==> src/rtl/encoder_8_to_3_pkg.sv <==
// encoder_8_to_3_pkg
//   Shared widths and types for the registered 8-to-3 priority encoder.
//   IN_W  : request vector width
//   IDX_W : encoded index width
package encoder_8_to_3_pkg;

    localparam int IN_W  = 8;
    localparam int IDX_W = 3;

    typedef logic [IN_W-1:0]  req_t;
    typedef logic [IDX_W-1:0] idx_t;

endpackage : encoder_8_to_3_pkg

==> src/rtl/encoder_8_to_3_prio_enc8.sv <==
// prio_enc8
//   Purely combinational 8-input priority encoder; bit 7 has highest priority.
//   Optional feature macro: ENCODER_8_TO_3_MULTI_EN (adds the mh output).
// Ports:
//   req  in   8  request vector
//   idx  out  3  index of the most significant set bit (0 when req is zero)
//   any  out  1  at least one request bit set
//   mh   out  1  two or more request bits set (macro only)
module prio_enc8
    import encoder_8_to_3_pkg::*;
(
    input  req_t req,
    output idx_t idx,
    output logic any
`ifdef ENCODER_8_TO_3_MULTI_EN
    ,
    output logic mh
`endif
);

    // Ascending scan: later (higher) set bits overwrite earlier ones, so the
    // highest set bit wins.
    always_comb begin
        idx = '0;
        for (int i = 0; i < IN_W; i++) begin
            if (req[i]) begin
                idx = idx_t'(i);
            end
        end
    end

    assign any = |req;

`ifdef ENCODER_8_TO_3_MULTI_EN
    // Clearing the lowest set bit leaves something only if another bit was set.
    req_t req_low_cleared;
    assign req_low_cleared = req & (req - req_t'(1));
    assign mh = |req_low_cleared;
`endif

endmodule : prio_enc8

==> src/rtl/encoder_8_to_3.sv <==
// encoder_8_to_3
//   Registered 8-to-3 priority encoder with one cycle of latency.
//   Optional feature macro: ENCODER_8_TO_3_MULTI_EN (adds the multi output).
// Ports:
//   clk    in   1  clock, rising edge
//   rst    in   1  asynchronous active-high reset
//   en     in   1  sample enable; outputs hold while low
//   in     in   8  request vector
//   out    out  3  registered index of highest set bit
//   valid  out  1  registered; sampled vector was nonzero
//   multi  out  1  registered; sampled vector had 2+ bits set (macro only)
module encoder_8_to_3
    import encoder_8_to_3_pkg::*;
(
    input  logic clk,
    input  logic rst,
    input  logic en,
    input  req_t in,
    output idx_t out,
    output logic valid
`ifdef ENCODER_8_TO_3_MULTI_EN
    ,
    output logic multi
`endif
);

    idx_t idx;
    logic any;

`ifdef ENCODER_8_TO_3_MULTI_EN
    logic mh;

    prio_enc8 u_prio_enc8 (
        .req (in),
        .idx (idx),
        .any (any),
        .mh  (mh)
    );

    always_ff @(posedge clk or posedge rst) begin
        if (rst) begin
            out   <= '0;
            valid <= 1'b0;
            multi <= 1'b0;
        end else if (en) begin
            out   <= idx;
            valid <= any;
            multi <= mh;
        end
    end
`else
    prio_enc8 u_prio_enc8 (
        .req (in),
        .idx (idx),
        .any (any)
    );

    always_ff @(posedge clk or posedge rst) begin
        if (rst) begin
            out   <= '0;
            valid <= 1'b0;
        end else if (en) begin
            out   <= idx;
            valid <= any;
        end
    end
`endif

endmodule : encoder_8_to_3

==> config.mk <==
export PLATFORM = asap7
export DESIGN_NAME = encoder_8_to_3
export DESIGN_NICKNAME = d
export VERILOG_FILES = /design/src/rtl/encoder_8_to_3_pkg.sv /design/src/rtl/encoder_8_to_3_prio_enc8.sv /design/src/rtl/encoder_8_to_3.sv
export SDC_FILE = /design/constraint.sdc
export NUM_CORES = 1
export LEC_CHECK = 0
export ABC_AREA = 1
export BUFFER_PORTS_ARGS = -buffer_cell BUFx3_ASAP7_75t_R
export CORE_AREA = 1.5 1.5 5.6 5.8
export CORNER = WC
export CTS_CLUSTER_SIZE = 30
export DETAILED_ROUTE_END_ITERATION = 10
export DIE_AREA = 0 0 7.1 7.3
export GPL_ROUTABILITY_DRIVEN = 0
export GPL_TIMING_DRIVEN = 0
export PLACE_DENSITY = 0.54
export SYNTH_ARGS = -nofsm -noshare
export SYNTH_HDL_FRONTEND = slang
export SYNTH_SLANG_ARGS = --single-unit
==> constraint.sdc <==
# times in ps, capacitances in fF
create_clock -name clk -period 424 [get_ports clk]
set_clock_uncertainty 10 [all_clocks]
set_input_delay 42.4 -clock clk [delete_from_list [all_inputs] [get_ports clk]]
set_output_delay 42.4 -clock clk [all_outputs]
set_load 2 [all_outputs]
==> impl_metrics.ini, run 1 <==
[floorplan]
ioPinCount = 15
die_y_microns = 7.30
start_util_pct = 22.5
rows = 15
dieArea_sq_um = 51.8
core-area_sq_um = 16.4
die_w_microns = 7.10

[min_path]
holdPathStages = 3
hp-class = input port to flop
hold_end = out[0]$_DFFE_PP0P_
hold_start = in[7]

[cts]
clk_path_buf_depth = 2
cts_resized = 0
cts_htree_levels = 1
root_buffer = BUFx2
cts_made_buffers = 3
cts.sinks = 4
cts_tree = done
path_clk_slew_ps = 15
clk_latency_ps = 50

[grt]
grt-ovfl-total = 0
grt_max_degree = 5
grtUsageTotal_pct = 2.03
grt_pass1_vias = 318
grt_pass1_wl_microns = 117

[pwr]
powerDensity_nw_per_um2 = 3810
leakage_nw = 58.6
vdd_drop_max_mv = 0.664
p_total_mw = 0.0236

[synthesis]
seq_area_frac_synth_pct = 41.1
ys_warn_count = 1
synth_area_leaders = DFFASRHQNx1 (41%), INVx1 (11%), AOI21x1 (9.5%)
synthDistinctLibCells = 13
synth.avg_cell_area_sq_um = 0.123
yosys.area.top_type_share_pct = 41.1
syn_area_sq_um = 3.69
yosysTopAreaCell = DFFASRHQNx1
synthCells = 30
synth_seq_cells = 4

[place]
pre_cts_slack_ps = 213
dpl.cell_count = 77
dpl.hpwl_microns = 68.3
port_buffers = 14

[worst_setup_path]
cp.required_ps = 372
crit_path_max_fanout = 2
r2r_slack_ps = 234
endpoint_kind = primary output
r2r-start = out[0]$_DFFE_PP0P_
r2r-end = out[0]$_DFFE_PP0P_
cp-start-kind = flop
rr_worst_depth = 3
worstPathArrival_ps = 199
critical_path_class = flop to primary output

[finish]
areaGrowthSynthToFinish_pct = 68.4
n_fill_cell = 102
drive_gt1_share_pct = 43.1
final_cell_mix = BUFx3 (14), INVx1 (9), BUFx2 (4), DFFASRHQNx1 (4), TIEHIx1 (4)
n_antenna_cell = 0
fin_nets = 64
stdcell_count = 81
final_core_util_pct = 37.9
layout_commonest_cell = BUFx3

[routing]
viasPerCell = 3.73
drt-initial-drc-count = 0
wirelength_microns = 72
ant_nets = 0
routedWlPerCell_microns = 0.889
drt-pass1-iter-count = 1
drc = 0
via_count = 302

[timing]
setup_tns_ps = 0
worst_slack_ps = 173
period_share_pct = 59.3
max_freq_ghz = 3.98
slew_headroom_pct = 84.0
rsz0062_at_grt = false
hold_viol = 0
setup_viol = 0
layout_min_cycle_time_ps = 251
slew_viol_final = 0
tightest_slew_ps = 51.2

[status]
status = finished clean

[run]
drv_cap = 0
[worst max-delay path by stage]
stage	depth (start not counted)	end	from
global route	2	valid	valid$_DFFE_PP0P_
floorplan	3	out[0]$_DFFE_PP0P_	out[0]$_DFFE_PP0P_
detailed placement	5	valid$_DFFE_PP0P_	en
CTS	2	valid	valid$_DFFE_PP0P_
finish	2	valid	valid$_DFFE_PP0P_
global placement	5	valid$_DFFE_PP0P_	en
[worst max-delay path, stage by stage (launching register included)]
cell and delay [ps]:
DFFASRHQNx1 98, INVx1 21, BUFx3 30
[power breakdown]
part	total (mW)	internal (mW)	switching [mW]
combinational	0.00617	0.00304	0.00308
sequential	0.00856	0.00830	0.000247
clock	0.00892	0.00553	0.00339
[kinds of logic after synthesis]
logic type,synth area share (%)
AND/OR/NAND/NOR,20.9
AO/OA/AOI/OAI,23.7
flip-flops,41.1
other,1.19
buffers and inverters,13.0
[cell type report]
class,count,area (sq um),share of cell area [%]
Tie cell,4,0.175,2.82
Inverter,10,0.481,7.75
Multi-Input combinational cell,15,1.65,26.5
Tap cell,30,0.875,14.1
Sequential cell,4,1.52,24.4
Timing Repair Buffer,15,1.30,20.9
Clock buffer,3,0.219,3.52
[cell usage after synthesis]
cell type	instances
AND2x2	1
AND3x1	1
AND3x2	1
AOI21x1	3
AOI22x1	2
DFFASRHQNx1	4
INVx1	9
INVx4	1
NAND2x1	1
NOR2x1	3
NOR2x2	1
OAI21x1	2
TIEHIx1	1
[state kept, by name (all words and copies together) (netlist names)]
signal	cells
out	3
valid	1
[layer usage]
layer,routed length [microns],part of all wire [%],global-route usage (%),vias up
M1,-,-,-,128
M2,24,33,3.45,144
M3,22,31,2.65,20
M4,16,22,2.27,10
M5,8,11,2.04,0
M6,0,0,0,0
M7,0,0,0,-
[timing repair]
item	in CTS	in global routing
hold buffers	1	0
setup endpoints to repair	0	0
hold endpoints to repair	4	0
setup buffers	0	0
[per-stage QoR]
step                      hold slack (ps)  instance area (sq um)
final                                15.8                   6.21
after global routing                 17.0                   6.21
after CTS                            15.7                   6.21
after detailed placement             43.5                   5.92
after global placement               43.3                   5.92
after floorplan                      17.0                   3.82
Note: power is estimated with default switching activity, not from simulation.
==> run 2, diff against run 1 <==
--- a/config.mk
+++ b/config.mk
@@ -14,7 +14,7 @@
 export DIE_AREA = 0 0 7.1 7.3
 export GPL_ROUTABILITY_DRIVEN = 0
 export GPL_TIMING_DRIVEN = 0
-export PLACE_DENSITY = 0.54
+export PLACE_DENSITY = 0.56
 export SYNTH_ARGS = -nofsm -noshare
 export SYNTH_HDL_FRONTEND = slang
 export SYNTH_SLANG_ARGS = --single-unit
==> constraint.sdc (replaced) <==
# times in ps, capacitances in fF
create_clock -name clk -period 220 [get_ports clk]
set_clock_uncertainty 10 [all_clocks]
set_input_delay 22 -clock clk [delete_from_list [all_inputs] [get_ports clk]]
set_output_delay 22 -clock clk [all_outputs]
set_load 2 [all_outputs]
==> impl_metrics.ini, run 2 (same netlist as run 1, synthesis figures left out) <==
[finish]
fin_nets = 74
final_cell_mix = BUFx2 (14), BUFx3 (14), INVx1 (9)
largest-register = out
drive_gt1_share_pct = 52.5
multi_input_area_sq_um = 1.65
largest_registers = out x3, valid x1
stdcell_count = 91
largest_reg_flops = 3
n_antenna_cell = 0
n_fill_cell = 96
regArea_sq_um = 1.52
areaGrowthSynthToFinish_pct = 88.1

[timing]
hold_viol = 0
slew_headroom_pct = 84.3
max_freq_ghz = 4.52
slew_viol_final = 0
tightest_slew_ps = 50.3
rsz0062_at_grt = true
worst_slack_ps = -1.14
hold_slack_ps = 2.62
period_share_pct = 101
layout_min_cycle_time_ps = 221
setup_viol = 1

[routing]
drt-initial-drc-count = 2
wirelength_microns = 76
wl_m2_microns = 34
drc = 0
wl_m4_microns = 9
via_count = 332
drt-pass1-iter-count = 2
highest_layer = M5
ant_nets = 0
routedWlPerCell_microns = 0.835
wl_m3_microns = 24
viasPerCell = 3.65

[place]
port_buffers = 14
dpl.hpwl_microns = 65.6
dpl.cell_count = 77

[floorplan]
start_util_pct = 22.5
ioPinCount = 15
dieArea_sq_um = 51.8
core-area_sq_um = 16.4
die_w_microns = 7.10
rows = 15
die_y_microns = 7.30

[pwr]
vdd_drop_max_mv = 1.73
powerDensity_nw_per_um2 = 6840
p_total_mw = 0.0474
leakage_nw = 72.1

[worst_setup_path]
r2r_slack_ps = 6
cp.required_ps = 188
worstPathArrival_ps = 189
critical_path_class = flop to primary output
endpoint_kind = primary output
cp-start-kind = flop
crit_path_max_fanout = 2

[grt]
grt-ovfl-total = 0
grt_pass1_vias = 339
grt_pass1_wl_microns = 128
grt_max_degree = 5
grtUsageTotal_pct = 2.17

[cts]
cts_htree_levels = 1
root_buffer = BUFx2
cts_tree = done
clk_path_buf_depth = 2
cts_resized = 0
cts.sinks = 4
cts_made_buffers = 3
clk_latency_ps = 50
path_clk_slew_ps = 14

[min_path]
hp-class = input port to flop

[status]
violations = setup timing
status = finished, violations left

[run]
drv_cap = 0
==> run 2: cell count changes in the layout (fill, tap and decap cells not counted), sizes merged <==
cell  delta
BUF     +10
==> run 2: critical path, stage by stage (launching register included) <==
cell,delay (ps)
DFFASRHQNx1,90
INVx1,19
BUFx3,29
==> run 2: worst paths after layout <==
check,from,end,cells past startpoint
worst min-delay path,in[4],out[0]$_DFFE_PP0P_,4
max in group asynchronous,rst,valid$_DFFE_PP0P_,4
min in group asynchronous,rst,out[0]$_DFFE_PP0P_,4
worst min register to register,valid$_DFFE_PP0P_,valid$_DFFE_PP0P_,2
worst max register to register,out[2]$_DFFE_PP0P_,out[2]$_DFFE_PP0P_,3
worst max-delay path,out[2]$_DFFE_PP0P_,out[2],2
==> run 2: area by class of cell <==
type	count	area share [%]
repair buffers	25	29.2
multi-input cells	15	23.7
flip-flops and latches	4	21.8
well taps	30	12.6
inverters	10	6.93
clock buffers	3	3.15
tie cells	4	2.52
==> run 2: power breakdown <==
group          internal [mW]  switching [mW]  total [mW]
combinational        0.00756         0.00663      0.0142
clock                 0.0106         0.00619      0.0168
sequential            0.0160        0.000342      0.0164
==> run 2: timing repair <==
action,4_1_cts,5_1_grt
endpoints found under the hold margin,8,0
hold buffers,6,0
setup endpoints to repair,4,4
setup buffers,4,1
==> run 2: metrics by stage <==
stage / cell area [sq um] / worst slack [ps] / TNS, ps / utilization (%)
finish: 6.94 / -1.14 / -1.14 / 42.3
global route: 6.94 / -8.87 / -26.2 / 42.3
CTS: 6.87 / -1.84 / -3.85 / 41.9
detailed placement: 5.92 / 27.4 / 0 / 36.1
global placement: 5.92 / 26.7 / 0 / 36.1
floorplan: 3.82 / 17.9 / 0 / -
==> run 2: layer usage <==
metal	global-route usage [%]	up-vias
M1	-	148
M2	3.79	157
M3	3.09	18
M4	1.87	9
M5	2.29	0
M6	0	0
M7	0	-
==> run 3, diff against run 2 <==
--- a/config.mk
+++ b/config.mk
@@ -7,14 +7,16 @@
 export LEC_CHECK = 0
 export ABC_AREA = 1
 export BUFFER_PORTS_ARGS = -buffer_cell BUFx3_ASAP7_75t_R
-export CORE_AREA = 1.5 1.5 5.6 5.8
+export CELL_PAD_IN_SITES_DETAIL_PLACEMENT = 0
+export CELL_PAD_IN_SITES_GLOBAL_PLACEMENT = 2
+export CORE_MARGIN = 1.5
+export CORE_UTILIZATION = 21
 export CORNER = WC
 export CTS_CLUSTER_SIZE = 30
 export DETAILED_ROUTE_END_ITERATION = 10
-export DIE_AREA = 0 0 7.1 7.3
 export GPL_ROUTABILITY_DRIVEN = 0
 export GPL_TIMING_DRIVEN = 0
-export PLACE_DENSITY = 0.56
+export PLACE_DENSITY_LB_ADDON = 0.1
 export SYNTH_ARGS = -nofsm -noshare
 export SYNTH_HDL_FRONTEND = slang
 export SYNTH_SLANG_ARGS = --single-unit
==> impl_metrics.ini, run 3 (same netlist as run 1, synthesis figures left out) <==
[status]
status = finished, violations left
violations = setup timing

[grt]
grt_pass1_vias = 356
grt_pass1_wl_microns = 130
grt-ovfl-total = 0
grtUsageTotal_pct = 2.10
grt_max_degree = 5

[timing]
layout_min_cycle_time_ps = 222
max_freq_ghz = 4.50
hold_slack_ps = 1.38
slew_headroom_pct = 83.7
rsz0062_at_grt = true
worst_slack_ps = -2.06
tightest_slew_ps = 52.2
setup_viol = 2
period_share_pct = 101
hold_viol = 0
slew_viol_final = 0

[cts]
root_buffer = BUFx2
cts_made_buffers = 3
clk_latency_ps = 48
cts.sinks = 4
cts_tree = done
clk_path_buf_depth = 2
path_clk_slew_ps = 14
cts_htree_levels = 1

[worst_setup_path]
cp-start-kind = flop
worstPathArrival_ps = 190
crit_path_max_fanout = 2
endpoint_kind = primary output
path_cells = INVx1 > BUFx3
cp.required_ps = 188
critical_path_class = flop to primary output
slowest_delay_ps = 92
critPathSlowestCell = DFFASRHQNx1

[floorplan]
core-area_sq_um = 16.8
die_y_microns = 7.19
die_w_microns = 7.19
rows = 15
start_util_pct = 21.9
ioPinCount = 15
dieArea_sq_um = 51.7

[place]
dpl.hpwl_microns = 74.6
port_buffers = 14
place_area_sq_um = 5.92
dpl.cell_count = 77

[pwr]
p_switching_mw = 0.0130
p_seq_share_pct = 34.8
switching_share_pct = 27.5
p_int_mw = 0.0341
vdd_drop_max_mv = 2.37
leakage_nw = 69.5
powerDensity_nw_per_um2 = 6920
clkPwrFrac_pct = 35.4
p_comb_share_pct = 29.8

[routing]
ant_nets = 0
viasPerCell = 3.66
via_count = 326
routedWlPerCell_microns = 0.899
wirelength_microns = 80
drc = 0
drt-initial-drc-count = 4
drt-pass1-iter-count = 2

[finish]
n_fill_cell = 110
fin_nets = 72
drive_gt1_share_pct = 50.8
multi_input_area_sq_um = 1.65
finalInstanceArea_sq_um = 6.81
n_antenna_cell = 0
largest_registers = out x3, valid x1
regArea_sq_um = 1.52
layout_commonest_cell = BUFx3
largest-register = out
final_core_util_pct = 40.4
areaGrowthSynthToFinish_pct = 84.6
final_cell_mix = BUFx3 (15), BUFx2 (11), INVx1 (9)
stdcell_count = 89
largest_reg_flops = 3

[run]
drv_cap = 0

[min_path]
hp-class = input port to flop
-- run 3: changes by cell type in the layout (fill, tap and decap cells not counted), sizes merged --
cell | previous run | this run
BUF | 28 | 26
-- run 3: metrics by stage --
step                power, mW  worst slack, ps  TNS, ps
global placement       0.0284             26.8        0
detailed placement     0.0286             25.0        0
global route           0.0492            -9.89    -33.3
CTS                    0.0474            -3.39    -4.93
finish                 0.0471            -2.06    -3.13
floorplan              0.0224             17.9        0
-- run 3: repair_timing --
| action | 4_1_cts | 5_1_grt |
|---|---|---|
| endpoints found under the setup margin | 4 | 5 |
| resized for setup | 0 | 0 |
| setup buffers | 4 | 0 |
| cloned | 0 | 0 |
| hold buffers | 5 | 0 |
| hold endpoints to repair | 8 | 0 |
-- run 3: worst max-delay path, delay by kind of cell, from the launching register on --
kind | cells | cell delay [ps]
flip-flops | 1 | 92
buffers and inverters | 2 | 49
-- run 3: power by group through the flow --
stage,logic [mW],registers [mW],clock network [mW]
after floorplan,0.00577,0.0167,0
after global placement,0.0117,0.0168,0
after detailed placement,0.0118,0.0168,0
after CTS,0.0143,0.0164,0.0167
after global routing,0.0149,0.0164,0.0179
final,0.0141,0.0164,0.0167
-- run 3: layout make-up --
| type | count | share of cell area (%) |
|---|---|---|
| clock buffer | 3 | 3.21 |
| inverter | 10 | 7.07 |
| multi-input combinational | 15 | 24.2 |
| sequential | 4 | 22.3 |
| tap | 30 | 12.8 |
| tie | 4 | 2.57 |
| timing repair buffer | 23 | 27.8 |
-- run 3: metal layers --
metal | share of wire, % | routed length, microns | global-route usage [%] | up-vias
M7 | 0 | 0 | 0 | -
M5 | 14 | 11 | 2.41 | 0
M6 | 0 | 0 | 0 | 0
M3 | 41 | 33 | 3.61 | 17
M2 | 35 | 28 | 3.35 | 157
M4 | 8.8 | 7 | 1.15 | 8
M1 | - | - | - | 144
-- run 3: path summary, 6_finish.rpt --
kind / start / end / slack, ps / depth (start not counted)
worst max-delay path: valid$_DFFE_PP0P_ / valid / -2 / 2
worst min-delay path: in[3] / out[1]$_DFFE_PP0P_ / 1 / 3
worst max register to register: out[0]$_DFFE_PP0P_ / out[0]$_DFFE_PP0P_ / 8 / 4
worst min register to register: out[2]$_DFFE_PP0P_ / out[2]$_DFFE_PP0P_ / 93 / 2
max in group asynchronous: rst / out[0]$_DFFE_PP0P_ / 158 / 4
min in group asynchronous: rst / out[1]$_DFFE_PP0P_ / 25 / 4
